**src/rtl/snf_rxdat_pkg.sv**
```systemverilog
// Shared constants and types for the SN-F link-layer RX DAT receiver.
package snf_rxdat_pkg;

    // Default DAT flit width and credit sizing for the RX DAT channel.
    localparam int SNF_DAT_FLIT_WIDTH         = 64;
    localparam int SNF_LL_RXDAT_CRD_MAX       = 4;
    localparam int SNF_LL_RXDAT_CRD_CNT_WIDTH = 4;

    // Location of the opcode field inside a DAT flit.
    localparam int CHIE_DAT_OPCODE_LSB   = 49;
    localparam int CHIE_DAT_OPCODE_WIDTH = 4;

    typedef logic [CHIE_DAT_OPCODE_WIDTH-1:0] dat_opcode_t;

    // DataLCrdReturn only hands an L-credit back; it never carries data.
    localparam dat_opcode_t CHIE_DATLCRDRETURN = 4'h0;
    localparam dat_opcode_t CHIE_DAT_COMPDATA  = 4'h4;

    // Extract the opcode field from a default-width DAT flit.
    function automatic dat_opcode_t dat_opcode(input logic [SNF_DAT_FLIT_WIDTH-1:0] flit);
        return flit[CHIE_DAT_OPCODE_LSB +: CHIE_DAT_OPCODE_WIDTH];
    endfunction

endpackage

```
**src/rtl/snf_rxdat_if.sv**
```systemverilog
// RX DAT link and data-buffer handshake bundle.
// Handshake: the link side is credit based (one flit per granted L-credit,
// rxdatlcrdv high for one cycle per credit). The data-buffer side is strict
// valid/ready: a head transfers on a cycle where valid && rdy; while valid is
// high and rdy is low the head flit holds stable and valid stays asserted.
interface snf_rxdat_if;

    logic                                         rxdatflitv;
    logic [snf_rxdat_pkg::SNF_DAT_FLIT_WIDTH-1:0] rxdatflit;
    logic                                         rxdatflitpend;
    logic                                         rxdatlcrdv;
    logic                                         rxdat_dbf_valid_s1;
    logic [snf_rxdat_pkg::SNF_DAT_FLIT_WIDTH-1:0] rxdat_dbf_flit_s1;
    logic                                         dbf_rxdat_rdy_s1;

    // Receiver side (snf_rxdat).
    modport slave (
        input  rxdatflitv, rxdatflit, rxdatflitpend, dbf_rxdat_rdy_s1,
        output rxdatlcrdv, rxdat_dbf_valid_s1, rxdat_dbf_flit_s1
    );

    // Link partner plus data buffer side.
    modport master (
        output rxdatflitv, rxdatflit, rxdatflitpend, dbf_rxdat_rdy_s1,
        input  rxdatlcrdv, rxdat_dbf_valid_s1, rxdat_dbf_flit_s1
    );

endinterface

```
**src/rtl/snf_ll_rx_fifo.sv**
```systemverilog
// Parameterised register FIFO for link-layer RX channels. The head reads
// zero when empty; no write-to-read bypass.
module snf_ll_rx_fifo #(
    parameter int WIDTH = 64,
    parameter int DEPTH = 4,
    parameter int CNT_W = 4
) (
    input  logic             clk,
    input  logic             rst,
    input  logic             push,
    input  logic [WIDTH-1:0] din,
    input  logic             pop,
    output logic [WIDTH-1:0] head,
    output logic [CNT_W-1:0] occupancy
);

    localparam int PTR_W = (DEPTH > 1) ? $clog2(DEPTH) : 1;

    logic [WIDTH-1:0] mem_q [DEPTH];
    logic [WIDTH-1:0] mem_d [DEPTH];
    logic [PTR_W-1:0] wr_ptr_q, wr_ptr_d;
    logic [PTR_W-1:0] rd_ptr_q, rd_ptr_d;
    logic [CNT_W-1:0] occ_q, occ_d;
    logic             do_pop;

    assign do_pop    = pop && (occ_q != '0);
    assign head      = (occ_q != '0) ? mem_q[rd_ptr_q] : '0;
    assign occupancy = occ_q;

    // Next-state: write at wr_ptr, read at rd_ptr, both wrapping at DEPTH-1.
    always_comb begin
        mem_d    = mem_q;
        wr_ptr_d = wr_ptr_q;
        rd_ptr_d = rd_ptr_q;
        occ_d    = occ_q;
        if (push) begin
            mem_d[wr_ptr_q] = din;
            wr_ptr_d = (wr_ptr_q == PTR_W'(DEPTH - 1)) ? '0 : wr_ptr_q + PTR_W'(1);
        end
        if (do_pop) begin
            rd_ptr_d = (rd_ptr_q == PTR_W'(DEPTH - 1)) ? '0 : rd_ptr_q + PTR_W'(1);
        end
        case ({push, do_pop})
            2'b10:   occ_d = occ_q + CNT_W'(1);
            2'b01:   occ_d = occ_q - CNT_W'(1);
            default: occ_d = occ_q;
        endcase
    end

    // State registers; reset drops all buffered entries.
    always_ff @(posedge clk or negedge rst) begin
        if (!rst) begin
            mem_q    <= '{default: '0};
            wr_ptr_q <= '0;
            rd_ptr_q <= '0;
            occ_q    <= '0;
        end else begin
            mem_q    <= mem_d;
            wr_ptr_q <= wr_ptr_d;
            rd_ptr_q <= rd_ptr_d;
            occ_q    <= occ_d;
        end
    end

endmodule

```
**src/rtl/snf_rxdat.sv**
```systemverilog
// SN-F CHI-E RX DAT link receiver: L-credit grant, credit-sized FIFO,
// DataLCrdReturn absorption and sticky no-credit error flag.
module snf_rxdat
    import snf_rxdat_pkg::*;
#(
    parameter int FLIT_WIDTH    = SNF_DAT_FLIT_WIDTH,
    parameter int CRD_MAX       = SNF_LL_RXDAT_CRD_MAX,
    parameter int CRD_CNT_WIDTH = SNF_LL_RXDAT_CRD_CNT_WIDTH
) (
    input  logic                     clk,
    input  logic                     rst,
    input  logic                     rx_link_active,
    snf_rxdat_if.slave               rx,
    output logic                     rxdat_crd_idle,
    output logic                     rxdat_crd_err,
    output logic [CRD_CNT_WIDTH-1:0] crd_out_dbg,
    output logic [CRD_CNT_WIDTH-1:0] occ_dbg
);

    localparam int SUM_W = CRD_CNT_WIDTH + 1;

    logic                     lcrdv_q, lcrdv_d;
    logic [CRD_CNT_WIDTH-1:0] crd_out_q, crd_out_d;
    logic                     err_q, err_d;
    logic [CRD_CNT_WIDTH-1:0] occ;
    logic [FLIT_WIDTH-1:0]    head;
    logic [SUM_W-1:0]         credit_sum;
    logic                     flit_ok;
    logic                     is_lcrd_return;
    logic                     push;
    logic                     pop;
    logic                     unused_flitpend;

    // Early flit indication carries no information this receiver needs.
    assign unused_flitpend = rx.rxdatflitpend;

    assign flit_ok        = rx.rxdatflitv && (crd_out_q != '0);
    assign is_lcrd_return = (rx.rxdatflit[CHIE_DAT_OPCODE_LSB +: CHIE_DAT_OPCODE_WIDTH]
                             == CHIE_DATLCRDRETURN);
    assign push           = flit_ok && !is_lcrd_return;
    assign pop            = (occ != '0) && rx.dbf_rxdat_rdy_s1;

    // Credit accounting: grant while buffered + outstanding + in-flight grant
    // stays below the FIFO depth; a grant and a consumed flit cancel out.
    always_comb begin
        credit_sum = {1'b0, occ} + {1'b0, crd_out_q} + SUM_W'(lcrdv_q);
        lcrdv_d    = rx_link_active && (credit_sum < SUM_W'(CRD_MAX));
        case ({lcrdv_q, flit_ok})
            2'b10:   crd_out_d = crd_out_q + CRD_CNT_WIDTH'(1);
            2'b01:   crd_out_d = crd_out_q - CRD_CNT_WIDTH'(1);
            default: crd_out_d = crd_out_q;
        endcase
        err_d = err_q || (rx.rxdatflitv && (crd_out_q == '0));
    end

    // Credit and error registers.
    always_ff @(posedge clk or negedge rst) begin
        if (!rst) begin
            lcrdv_q   <= 1'b0;
            crd_out_q <= '0;
            err_q     <= 1'b0;
        end else begin
            lcrdv_q   <= lcrdv_d;
            crd_out_q <= crd_out_d;
            err_q     <= err_d;
        end
    end

    snf_ll_rx_fifo #(
        .WIDTH (FLIT_WIDTH),
        .DEPTH (CRD_MAX),
        .CNT_W (CRD_CNT_WIDTH)
    ) u_fifo (
        .clk       (clk),
        .rst       (rst),
        .push      (push),
        .din       (rx.rxdatflit),
        .pop       (pop),
        .head      (head),
        .occupancy (occ)
    );

    assign rx.rxdatlcrdv         = lcrdv_q;
    assign rx.rxdat_dbf_valid_s1 = (occ != '0);
    assign rx.rxdat_dbf_flit_s1  = head;
    assign rxdat_crd_idle        = (crd_out_q == '0) && !lcrdv_q;
    assign rxdat_crd_err         = err_q;
    assign crd_out_dbg           = crd_out_q;
    assign occ_dbg               = occ;

endmodule
```
**src/flat_wrapper.sv**
```systemverilog
// flat-port wrapper written by rule: the top's interface ports become plain ports
module snf_rxdat_flat import snf_rxdat_pkg::*;
#(
    parameter int FLIT_WIDTH    = SNF_DAT_FLIT_WIDTH,
    parameter int CRD_MAX       = SNF_LL_RXDAT_CRD_MAX,
    parameter int CRD_CNT_WIDTH = SNF_LL_RXDAT_CRD_CNT_WIDTH
)
  (clk, rst, rx_link_active, rxdat_crd_idle, rxdat_crd_err, crd_out_dbg, occ_dbg, rx_rxdatflitv, rx_rxdatflit, rx_rxdatflitpend, rx_dbf_rxdat_rdy_s1, rx_rxdatlcrdv, rx_rxdat_dbf_valid_s1, rx_rxdat_dbf_flit_s1);
  snf_rxdat_if rx_i ();
  input  logic clk;
  input  logic rst;
  input  logic rx_link_active;
  output logic rxdat_crd_idle;
  output logic rxdat_crd_err;
  output logic [CRD_CNT_WIDTH-1:0] crd_out_dbg;
  output logic [CRD_CNT_WIDTH-1:0] occ_dbg;
  input wire logic [$bits(rx_i.rxdatflitv)-1:0] rx_rxdatflitv;
  input wire logic [$bits(rx_i.rxdatflit)-1:0] rx_rxdatflit;
  input wire logic [$bits(rx_i.rxdatflitpend)-1:0] rx_rxdatflitpend;
  input wire logic [$bits(rx_i.dbf_rxdat_rdy_s1)-1:0] rx_dbf_rxdat_rdy_s1;
  output wire logic [$bits(rx_i.rxdatlcrdv)-1:0] rx_rxdatlcrdv;
  output wire logic [$bits(rx_i.rxdat_dbf_valid_s1)-1:0] rx_rxdat_dbf_valid_s1;
  output wire logic [$bits(rx_i.rxdat_dbf_flit_s1)-1:0] rx_rxdat_dbf_flit_s1;
  assign rx_i.rxdatflitv = rx_rxdatflitv;
  assign rx_i.rxdatflit = rx_rxdatflit;
  assign rx_i.rxdatflitpend = rx_rxdatflitpend;
  assign rx_i.dbf_rxdat_rdy_s1 = rx_dbf_rxdat_rdy_s1;
  assign rx_rxdatlcrdv = rx_i.rxdatlcrdv;
  assign rx_rxdat_dbf_valid_s1 = rx_i.rxdat_dbf_valid_s1;
  assign rx_rxdat_dbf_flit_s1 = rx_i.rxdat_dbf_flit_s1;
  snf_rxdat #(.FLIT_WIDTH(FLIT_WIDTH), .CRD_MAX(CRD_MAX), .CRD_CNT_WIDTH(CRD_CNT_WIDTH)) u_core (.clk(clk), .rst(rst), .rx_link_active(rx_link_active), .rx(rx_i), .rxdat_crd_idle(rxdat_crd_idle), .rxdat_crd_err(rxdat_crd_err), .crd_out_dbg(crd_out_dbg), .occ_dbg(occ_dbg));
endmodule
```
**config.mk**
```make
export PLATFORM = asap7
export DESIGN_NAME = snf_rxdat_flat
export DESIGN_NICKNAME = d
export VERILOG_FILES = /design/src/rtl/snf_rxdat_pkg.sv /design/src/rtl/snf_rxdat_if.sv /design/src/rtl/snf_ll_rx_fifo.sv /design/src/rtl/snf_rxdat.sv /design/src/flat_wrapper.sv
export SDC_FILE = /design/constraint.sdc
export NUM_CORES = 1
export LEC_CHECK = 0
export ABC_AREA = 1
export BUFFER_PORTS_ARGS = -buffer_cell BUFx2_ASAP7_75t_R
export CORE_ASPECT_RATIO = 0.75
export CORE_MARGIN = 3
export CORE_UTILIZATION = 64
export CORNER = WC
export CTS_CLUSTER_SIZE = 24
export DETAILED_ROUTE_END_ITERATION = 10
export GPL_TIMING_DRIVEN = 0
export PLACE_DENSITY = 0.95
export SYNTH_ARGS = -nofsm -noshare
export SYNTH_HDL_FRONTEND = slang
export SYNTH_HIERARCHICAL = 1
export SYNTH_MINIMUM_KEEP_SIZE = 0
export SYNTH_SLANG_ARGS = --single-unit
```
**constraint.sdc**
```tcl
# times in ps, capacitances in fF
create_clock -name clk -period 1500 [get_ports clk]
set_clock_uncertainty 15 [all_clocks]
set_input_delay 300 -clock clk [delete_from_list [all_inputs] [get_ports clk]]
set_output_delay 300 -clock clk [all_outputs]
set_load 1 [all_outputs]
```
==> results.ini, run 1 <==
[status]
outcome = finished clean

[logic_synthesis]
synth_area_leader_cell = DFFASRHQNx1
synth_top_area_share = 0.525
synth_warnings = 34
syn_inst = 1310
synth.area.top_cells = DFFASRHQNx1 52%, AO21x1 23%, NOR2x1 12%
synth_area_um2 = 195
syn_avg_cell_area_um2 = 0.149
ys_seq_area_frac = 0.525
ys_ff_latch = 270
synth_cell_types = 24

[worst_setup_path]
rrSetupSlack_ps = 847
critPathRequiredTime_ps = 1185
cp.buffers_inverters = 3
cp_max_fo = 10
worst_path_most_repeated_cell = BUFx2
crit_path_start_kind = flip-flop
crit_path_end_kind = output port
arrival_ps = 582
cpPeakStageDelay_ps = 134
path_class = flip-flop to output port
crit_slowest_cell = DFFASRHQNx1
path_cells = NAND2x2, NOR2x1, BUFx2, BUFx2, AOI21x1, BUFx2
path_delay_family = buffers and inverters

[drt]
routed_wl_um = 4720
drt_iter0_drc = 465
vias_per_cell = 7.70
drtAntennaViolNets = 0
wl_per_cell_um = 2.50
drc = 0
num_vias = 14600
drt_pre_antenna_iters = 4

[finish]
post_route_cells_drive_above_1_share = 0.185
syn_to_final_growth_pct = 17.9
seq_area_um2 = 102
nets = 1831
multi_input_area_um2 = 83.3
fillers = 1354
num_antenna_cells = 0

[run]
max_cap_viol_count = 0

[timing]
setup_ws_ps = 603
timing.fmax_mhz = 1110
rsz0062_at_grt = false
period_minus_slack_ps = 897
drv_slew = 0
fin_crit_sh = 0.598
slew_headroom = 0.456
worst_pin_slew_ps = 174
final-setup-viol-count = 0
fin_setup_tns_ps = 0
hold_viol_final = 0

[place]
gp_congestion = 0.593
portBuffers = 144
pre_cts_slack_ps = 687
hpwl_um = 3360

[power]
p_leak_nw = 1980
cellPowerDensity_mw_per_mm2 = 4310
irDropWorstVdd_v = 0.00153
finalPower_w = 0.000991

[clocking]
clock_latency_ps = 153
clkTransAtPathRegs_ps = 24
cts_resized = 0
cts_made_buffers = 31
cts_setup_buffers = 0
tritoncts = built
clk_path_buf_depth = 3
clock-sinks = 270
cts_root_buffer = BUFx4
cts_hold_buf = 0
htree_levels = 1

[floorplanning]
die-area_um2 = 552
start_util = 0.654
fp.dieW_um = 26.2
ios = 146
fp-row-count = 55
core_um2 = 298
fp.dieH_um = 21.1

[global_route]
grt_overflow = 0
grt_max_degree = 75
grt_util_all_layers = 0.100
grt_pass1_wl_um = 7260
first_global_vias = 13100

[worst_hold_path]
hold_class = flip-flop to flip-flop

## synth_stat cells (all sizes together)
cell type	number
OR3	4
AOI21	74
NOR2	268
DFFASRHQN	270
NAND3	5
INV	25
XOR2	6
BUF	107
AND2	4
FA	2
TIEHI	2
NOR3	3
OR2	2
AND3	5
NAND2	6
OAI21	7
MAJ	1
OA21	1
XNOR2	2
AO21	516
## report_power, final
group | switching, W | internal (W) | total (W)
Sequential | 0.0000624 | 0.000290 | 0.000353
Combinational | 0.000250 | 0.000257 | 0.000509
Clock | 0.0000569 | 0.0000725 | 0.000129
Total | 0.000369 | 0.000620 | 0.000991
## per-layer routing
metal	GRT usage	wire, um	vias to the layer above
M3	0.192	2210	1617
M6	0	0	0
M2	0.233	1330	7732
M1	-	-	5051
M4	0.0425	983	156
M7	0	0	-
M5	0.0244	200	2
## kinds of logic after synthesis
| group | synth area share |
|---|---|
| fa+ha+maj | 0.00277 |
| compound gates | 0.280 |
| other cells | 0.000449 |
| xor+xnor | 0.00673 |
| simple gates | 0.137 |
| buf+inv | 0.0475 |
| flops | 0.525 |
## cell type report
type / instances / area share
Buffer: 107 / 0.0353
Clock buffer: 51 / 0.0323
Clock inverter: 3 / 0.00101
Inverter: 25 / 0.00501
Multi-Input combinational cell: 906 / 0.362
Sequential cell: 270 / 0.445
Tap cell: 110 / 0.0140
Tie cell: 270 / 0.0514
Timing Repair Buffer: 148 / 0.0537
## worst paths after layout
check,depth (start not counted),end,startpoint
hold / removal,2,u_core/rxdat_crd_err,u_core/rxdat_crd_err
setup reg to reg,11,u_core/u_fifo/occupancy[2],u_core/u_fifo/occupancy[2]
setup / recovery,6,rx_rxdat_dbf_flit_s1[17],u_core/u_fifo/occupancy[2]
max in group asynchronous,3,u_core/u_fifo/mem_q[126],rst
min in group asynchronous,1,u_core/u_fifo/mem_q[85],rst
hold reg to reg,2,u_core/rxdat_crd_err,u_core/rxdat_crd_err
## metrics by stage
step | hold WS, ps | std cells | util | instance area (um2)
2_1_floorplan | 84.8 | 1578 | - | 207
3_3_place_gp | 84.6 | 1832 | 0.739 | 220
3_5_place_dp | 86.8 | 1836 | 0.745 | 222
4_1_cts | 87.8 | 1890 | 0.771 | 230
5_1_grt | 93.0 | 1890 | 0.771 | 230
6_report | 88.6 | 1890 | 0.771 | 230
## worst min-delay path: cells and delay by family, from the launching register on
family / cells / cell delay, ps
flip-flops: 1 / 81
buffers and inverters: 1 / 17
AO/OA/AOI/OAI: 1 / 28
## registers in the layout (all words and copies together) (netlist names)
name / flops
u_core/u_fifo/rd_ptr_q: 2
u_core/rxdat_crd_err: 1
u_core/crd_out_dbg: 4
u_core/rx.rxdatlcrdv: 1
u_core/u_fifo/occupancy: 4
u_core/u_fifo/mem_q: 256
u_core/u_fifo/wr_ptr_q: 2
## cell usage in the layout (no fill, tap or decap), types with 5 or more instances in the layout
cell,netlist,routed
AOI21x1,74,74
NAND3x1,5,5
AO21x1,516,516
AND3x1,5,5
DFFASRHQNx1,270,270
BUFx2,86,242
BUFx8,0,34
NOR2x1,268,268
INVx1,21,21
OAI21x1,7,7
BUFx3,21,21
TIEHIx1,2,270
Power figures use the tool's default switching activity.
==> run 2, diff against run 1 <==
--- a/config.mk
+++ b/config.mk
@@ -9,12 +9,12 @@
 export BUFFER_PORTS_ARGS = -buffer_cell BUFx2_ASAP7_75t_R
 export CORE_ASPECT_RATIO = 0.75
 export CORE_MARGIN = 3
-export CORE_UTILIZATION = 64
+export CORE_UTILIZATION = 54
 export CORNER = WC
 export CTS_CLUSTER_SIZE = 24
 export DETAILED_ROUTE_END_ITERATION = 10
 export GPL_TIMING_DRIVEN = 0
-export PLACE_DENSITY = 0.95
+export PLACE_DENSITY = 0.87
 export SYNTH_ARGS = -nofsm -noshare
 export SYNTH_HDL_FRONTEND = slang
 export SYNTH_HIERARCHICAL = 1
==> constraint.sdc (replaced) <==
# times in ps, capacitances in fF
create_clock -name clk -period 740 [get_ports clk]
set_clock_uncertainty 15 [all_clocks]
set_input_delay 148 -clock clk [delete_from_list [all_inputs] [get_ports clk]]
set_output_delay 148 -clock clk [all_outputs]
set_load 1 [all_outputs]
==> results.ini, run 2 (synthesis gave the netlist of run 1 again) <==
[drt]
routed_wl_um = 4750  ; was 4720 um
drc = 0  ; unchanged
wl_per_cell_um = 2.53  ; was 2.50 um
dr_wl_m4_um = 764  ; was 983 um
drtAntennaViolNets = 0  ; unchanged
wl_m3_um = 2230  ; was 2210 um
wl_m2_um = 1570  ; was 1330 um
vias_per_cell = 7.56  ; was 7.70
drt_pre_antenna_iters = 4  ; unchanged
num_vias = 14200  ; was 14.6k
drt_iter0_drc = 392  ; was 465

[place]
placed_cell_area_um2 = 223  ; was 222 um2
gp_congestion = 0.569  ; was 0.593
hpwl_um = 3430  ; was 3360 um
portBuffers = 144  ; unchanged

[clocking]
cts_made_buffers = 16  ; was 31
cts_root_buffer = BUFx8  ; was BUFx4
clkTransAtPathRegs_ps = 23  ; was 24 ps
cts_resized = 0  ; unchanged
tritoncts = built  ; unchanged
clock-sinks = 270  ; unchanged
cts_setup_buffers = 0  ; unchanged
clock_latency_ps = 121  ; was 153 ps
cts_hold_buf = 0  ; unchanged
clk_path_buf_depth = 3  ; unchanged
htree_levels = 1  ; unchanged

[timing]
fin_crit_sh = 0.958
drv_slew = 0  ; unchanged
final-setup-viol-count = 0  ; unchanged
fin_setup_tns_ps = 0  ; unchanged
worst_pin_slew_ps = 164  ; was 174 ps
hold_viol_final = 0  ; unchanged
timing.fmax_mhz = 1410
period_minus_slack_ps = 709
worst_hold_slack_ps = 15.4  ; was 88.6 ps
rsz0062_at_grt = false  ; unchanged
slew_headroom = 0.487  ; was 0.456

[worst_setup_path]
reg2regPathDepth = 12  ; was 11
cp_max_fo = 10  ; unchanged
path_class = flip-flop to output port  ; unchanged
rrSetupSlack_ps = 86  ; was 847 ps
critPathRequiredTime_ps = 577  ; was 1185 ps
crit_path_start_kind = flip-flop  ; unchanged
crit_path_end_kind = output port  ; unchanged
arrival_ps = 546  ; was 582 ps

[finish]
post_route_cells_drive_above_1_share = 0.175  ; was 0.185
final_cell_mix = 516 x AO21x1, 270 x DFFASRHQNx1, 270 x TIEHIx1  ; unchanged
multi_input_area_um2 = 83.3  ; unchanged
syn_to_final_growth_pct = 17.7  ; was 17.9%
num_antenna_cells = 0  ; unchanged
post-route-util = 0.648  ; was 0.771
largest_reg_flops = 256  ; unchanged
fin_area_um2 = 229  ; was 230 um2
fillers = 1746  ; was 1354
layout_commonest_cell = AO21x1  ; unchanged
seq_area_um2 = 102  ; unchanged
regMostFlops = u_core/u_fifo/mem_q  ; unchanged
nets = 1819  ; was 1831

[floorplanning]
fp.dieH_um = 22.5  ; was 21.1 um
fp.dieW_um = 27.9  ; was 26.2 um
die-area_um2 = 627  ; was 552 um2
start_util = 0.550  ; was 0.654
core_um2 = 354  ; was 298 um2
ios = 146  ; unchanged
fp-row-count = 60  ; was 55

[global_route]
grt_util_all_layers = 0.0877  ; was 0.100
grt_overflow = 0  ; unchanged
grt_pass1_wl_um = 7240  ; was 7260 um
first_global_vias = 12800  ; was 13.1k
grt_max_degree = 66  ; was 75

[run]
max_cap_viol_count = 0  ; unchanged

[status]
outcome = finished clean  ; unchanged

[power]
irDropWorstVdd_v = 0.00454  ; was 0.00153 V
cellPowerDensity_mw_per_mm2 = 8720  ; was 4310 mW/mm2
p_leak_nw = 1990  ; was 1980 nW

[worst_hold_path]
hold_class = primary input to asynchronous set/reset pin  ; was flip-flop to flip-flop

[run 2: stage by stage]
stage          instances  power, W  setup slack (ps)
2_1_floorplan       1578   0.00149               135
3_3_place_gp        1842   0.00173              -278
3_5_place_dp        1846   0.00175              85.4
4_1_cts             1874   0.00200              19.6
5_1_grt             1877   0.00208              7.18
6_report            1877   0.00200              30.9
[run 2: worst paths after layout]
check,start,end
worst max-delay path,u_core/u_fifo/occupancy[0],rx_rxdat_dbf_flit_s1[51]
worst min-delay path,rst,u_core/u_fifo/mem_q[83]
worst max register to register,u_core/u_fifo/occupancy[2],u_core/u_fifo/occupancy[2]
worst min register to register,u_core/rxdat_crd_err,u_core/rxdat_crd_err
max in group asynchronous,rst,u_core/u_fifo/mem_q[246]
min in group clk,rx_rxdatflit[11],u_core/u_fifo/mem_q[75]
[run 2: layout make-up]
type	instances	share of cell area
clock inverters	3	0.00133
repair buffers	151	0.0548
inverters	25	0.00502
multi-input cells	906	0.363
well taps	120	0.0153
tie cells	270	0.0515
plain buffers	107	0.0353
clock buffers	25	0.0276
flip-flops and latches	270	0.446
[run 2: report_power, final]
part           switching (W)  internal, W  total, W
clock network       0.000118     0.000141  0.000258
logic               0.000505     0.000523   0.00103
registers           0.000125     0.000587  0.000713
[run 2: layer usage]
metal / vias to the layer above / global-route usage / share of wire
M4: 137 / 0.0322 / 0.16
M3: 1299 / 0.170 / 0.47
M6: 0 / 0 / 0
M2: 7733 / 0.205 / 0.33
M7: - / 0 / 0
M5: 2 / 0.0217 / 0.039
M1: 5016 / - / -
[run 2: worst max-delay path, cell delays in order (launching register included)]
cell	delay (ps)
DFFASRHQNx1	122
NAND2x1	50
NOR2x1	22
BUFx2	61
BUFx2	80
AOI21x1	41
BUFx2	40
==> run 3, diff against run 2 <==
--- a/config.mk
+++ b/config.mk
@@ -7,7 +7,8 @@
 export LEC_CHECK = 0
 export ABC_AREA = 1
 export BUFFER_PORTS_ARGS = -buffer_cell BUFx2_ASAP7_75t_R
-export CORE_ASPECT_RATIO = 0.75
+export CAP_MARGIN = 20
+export CORE_ASPECT_RATIO = 1.1
 export CORE_MARGIN = 3
 export CORE_UTILIZATION = 54
 export CORNER = WC
==> results.ini, run 3 (synthesis gave the netlist of run 1 again) <==
[status]
outcome = finished clean  ; unchanged

[global_route]
first_global_vias = 13200  ; was 12.8k
grt_max_degree = 73  ; was 66
grt_util_all_layers = 0.0880  ; was 0.0877
grt_pass1_wl_um = 7210  ; was 7240 um
grt_overflow = 0  ; unchanged

[clocking]
clock_latency_ps = 141  ; was 121 ps
clkTransAtPathRegs_ps = 22  ; was 23 ps
htree_levels = 2  ; was 1
clk_path_buf_depth = 3  ; unchanged
tritoncts = built  ; unchanged
clock-sinks = 270  ; unchanged
cts_root_buffer = BUFx4  ; was BUFx8
cts_made_buffers = 35  ; was 16

[power]
p_leak_nw = 2010  ; was 1990 nW
irDropWorstVdd_v = 0.00232  ; was 0.00454 V
finalPower_w = 0.00202  ; was 0.00200 W
cellPowerDensity_mw_per_mm2 = 8720  ; about the same

[timing]
final-setup-viol-count = 0  ; unchanged
fin_crit_sh = 0.960  ; was 0.958
slew_headroom = 0.474  ; was 0.487
period_minus_slack_ps = 711  ; was 709 ps
setup_ws_ps = 29.5  ; was 30.9 ps
worst_hold_slack_ps = 25.2  ; was 15.4 ps
worst_pin_slew_ps = 168  ; was 164 ps
hold_viol_final = 0  ; unchanged
timing.fmax_mhz = 1410  ; about the same
drv_slew = 0  ; unchanged

[worst_setup_path]
critical_path.startpoint = u_core/u_fifo/occupancy[0]  ; unchanged
crit_slowest_cell = DFFASRHQNx1  ; unchanged
cpPeakStageDelay_ps = 120  ; was 122 ps
critPathRequiredTime_ps = 577  ; about the same
r2r_start = u_core/u_fifo/occupancy[2]  ; unchanged
crit_path_start_kind = flip-flop  ; unchanged
path_cells = NAND2x1, NOR2x1, BUFx2, BUFx3, AOI21x1, BUFx2  ; was NAND2x1, NOR2x1, BUFx2, BUFx2, AOI21x1, BUFx2
path_class = flip-flop to output port  ; unchanged
crit_path_end_kind = output port  ; unchanged
arrival_ps = 548  ; was 546 ps
cp_max_fo = 10  ; unchanged
path_delay_family = buffers and inverters  ; unchanged
worst_path_most_repeated_cell = BUFx2  ; unchanged
cp.buffers_inverters = 3  ; unchanged

[finish]
largest_reg_flops = 256  ; unchanged
regMostFlops = u_core/u_fifo/mem_q  ; unchanged
layout_commonest_cell = AO21x1  ; unchanged
post_route_cells_drive_above_1_share = 0.188  ; was 0.175
nets = 1837  ; was 1819
final_cell_mix = 516 x AO21x1, 270 x DFFASRHQNx1, 270 x TIEHIx1  ; unchanged
syn_to_final_growth_pct = 19.0  ; was 17.7%
num_antenna_cells = 0  ; unchanged

[drt]
drc = 0  ; unchanged
dr_wl_m4_um = 723  ; was 764 um
drt_iter0_drc = 376  ; was 392
num_vias = 14100  ; was 14.2k
wl_per_cell_um = 2.44  ; was 2.53 um
vias_per_cell = 7.31  ; was 7.56
wl_m3_um = 2310  ; was 2230 um
drtAntennaViolNets = 0  ; unchanged
wl_m2_um = 1490  ; was 1570 um
routed_wl_um = 4710  ; was 4750 um
drt_pre_antenna_iters = 4  ; unchanged

[floorplanning]
core_um2 = 352  ; was 354 um2
fp-row-count = 72  ; was 60
ios = 146  ; unchanged
die-area_um2 = 625  ; was 627 um2
start_util = 0.554  ; was 0.550
fp.dieH_um = 25.9  ; was 22.5 um
fp.dieW_um = 24.1  ; was 27.9 um

[worst_hold_path]
hold_class = primary input to asynchronous set/reset pin  ; unchanged

[run]
max_cap_viol_count = 0  ; unchanged

[place]
portBuffers = 144  ; unchanged
hpwl_um = 3430  ; about the same
pre_cts_slack_ps = 76.1  ; was 85.4 ps
gp_congestion = 0.581  ; was 0.569

==> run 3: cell count changes in the layout (fill, tap and decap cells not counted), moves of 2 or more <==
| cell | previous run | this run |
|---|---|---|
| INVx3 | 1 | 4 |
| BUFx4f | 0 | 2 |
| BUFx10 | 1 | 4 |
| BUFx16f | 14 | 0 |
| BUFx4 | 0 | 5 |
| BUFx3 | 21 | 25 |
| BUFx8 | 10 | 37 |
==> run 3: path summary, 6_finish.rpt <==
path                                         endpoint  slack (ps)  depth (start not counted)
hold / removal                u_core/u_fifo/mem_q[31]          25                          2
setup reg to reg           u_core/u_fifo/occupancy[2]          89                         12
max in group asynchronous   u_core/u_fifo/wr_ptr_q[1]         524                          3
hold reg to reg                  u_core/rxdat_crd_err          86                          2
min in group clk             u_core/u_fifo/mem_q[107]          30                          2
setup / recovery             rx_rxdat_dbf_flit_s1[48]          29                          6
==> run 3: repair_timing <==
item,in CTS,in global routing
pin swaps,0,0
endpoints found under the setup margin,2,59
cloned,0,0
setup buffers,0,1
hold buffers,1,0
hold endpoints to repair,2,0
gates resized for setup,0,8
==> run 3: metal layers <==
metal | global-route usage | part of all wire | vias to the layer above
M4 | 0.0335 | 0.15 | 149
M5 | 0.0234 | 0.038 | 6
M2 | 0.190 | 0.32 | 7751
M7 | 0 | 0 | -
M6 | 0.00145 | 0.00042 | 0
M1 | - | - | 5064
M3 | 0.181 | 0.49 | 1134
==> run 3: per-stage QoR <==
step | instances | area [um2] | setup TNS [ps] | utilization
after global placement | 1866 | 221 | -68369 | 0.630
after CTS | 1929 | 232 | -1.65 | 0.659
after global routing | 1930 | 232 | -0.563 | 0.660
final | 1930 | 232 | 0 | 0.660
after detailed placement | 1870 | 223 | 0 | 0.635
after floorplan | 1578 | 207 | 0 | -
==> run 3: worst reg2reg max path, stage delays in order, from the launching register on <==
cell and delay, ps:
DFFASRHQNx1 110, BUFx2 50, INVx1 26, OR2x2 44, OR3x1 46, AND2x2 38, OAI21x1 45, NOR2x1 50
FAx1 83, INVx1 37, NAND3x1 36, AOI21x1 25, NOR2x1 20
==> run 3: final cells by class <==
cell class | count | area, um2
Fill cell | 1795 | 120
Sequential cell | 270 | 102
Inverter | 25 | 1.15
Tie cell | 270 | 11.8
Clock inverter | 4 | 0.292
Multi-Input combinational cell | 906 | 83.3
Tap cell | 144 | 4.20
Buffer | 107 | 8.25
Timing Repair Buffer | 150 | 12.5
Clock buffer | 54 | 8.28
==> run 3: power breakdown <==
part	leakage [nW]	switching (W)	total (W)	internal, W
combinational	1220	0.000502	0.00103	0.000523
sequential	633	0.000124	0.000712	0.000587
clock	157	0.000119	0.000285	0.000166
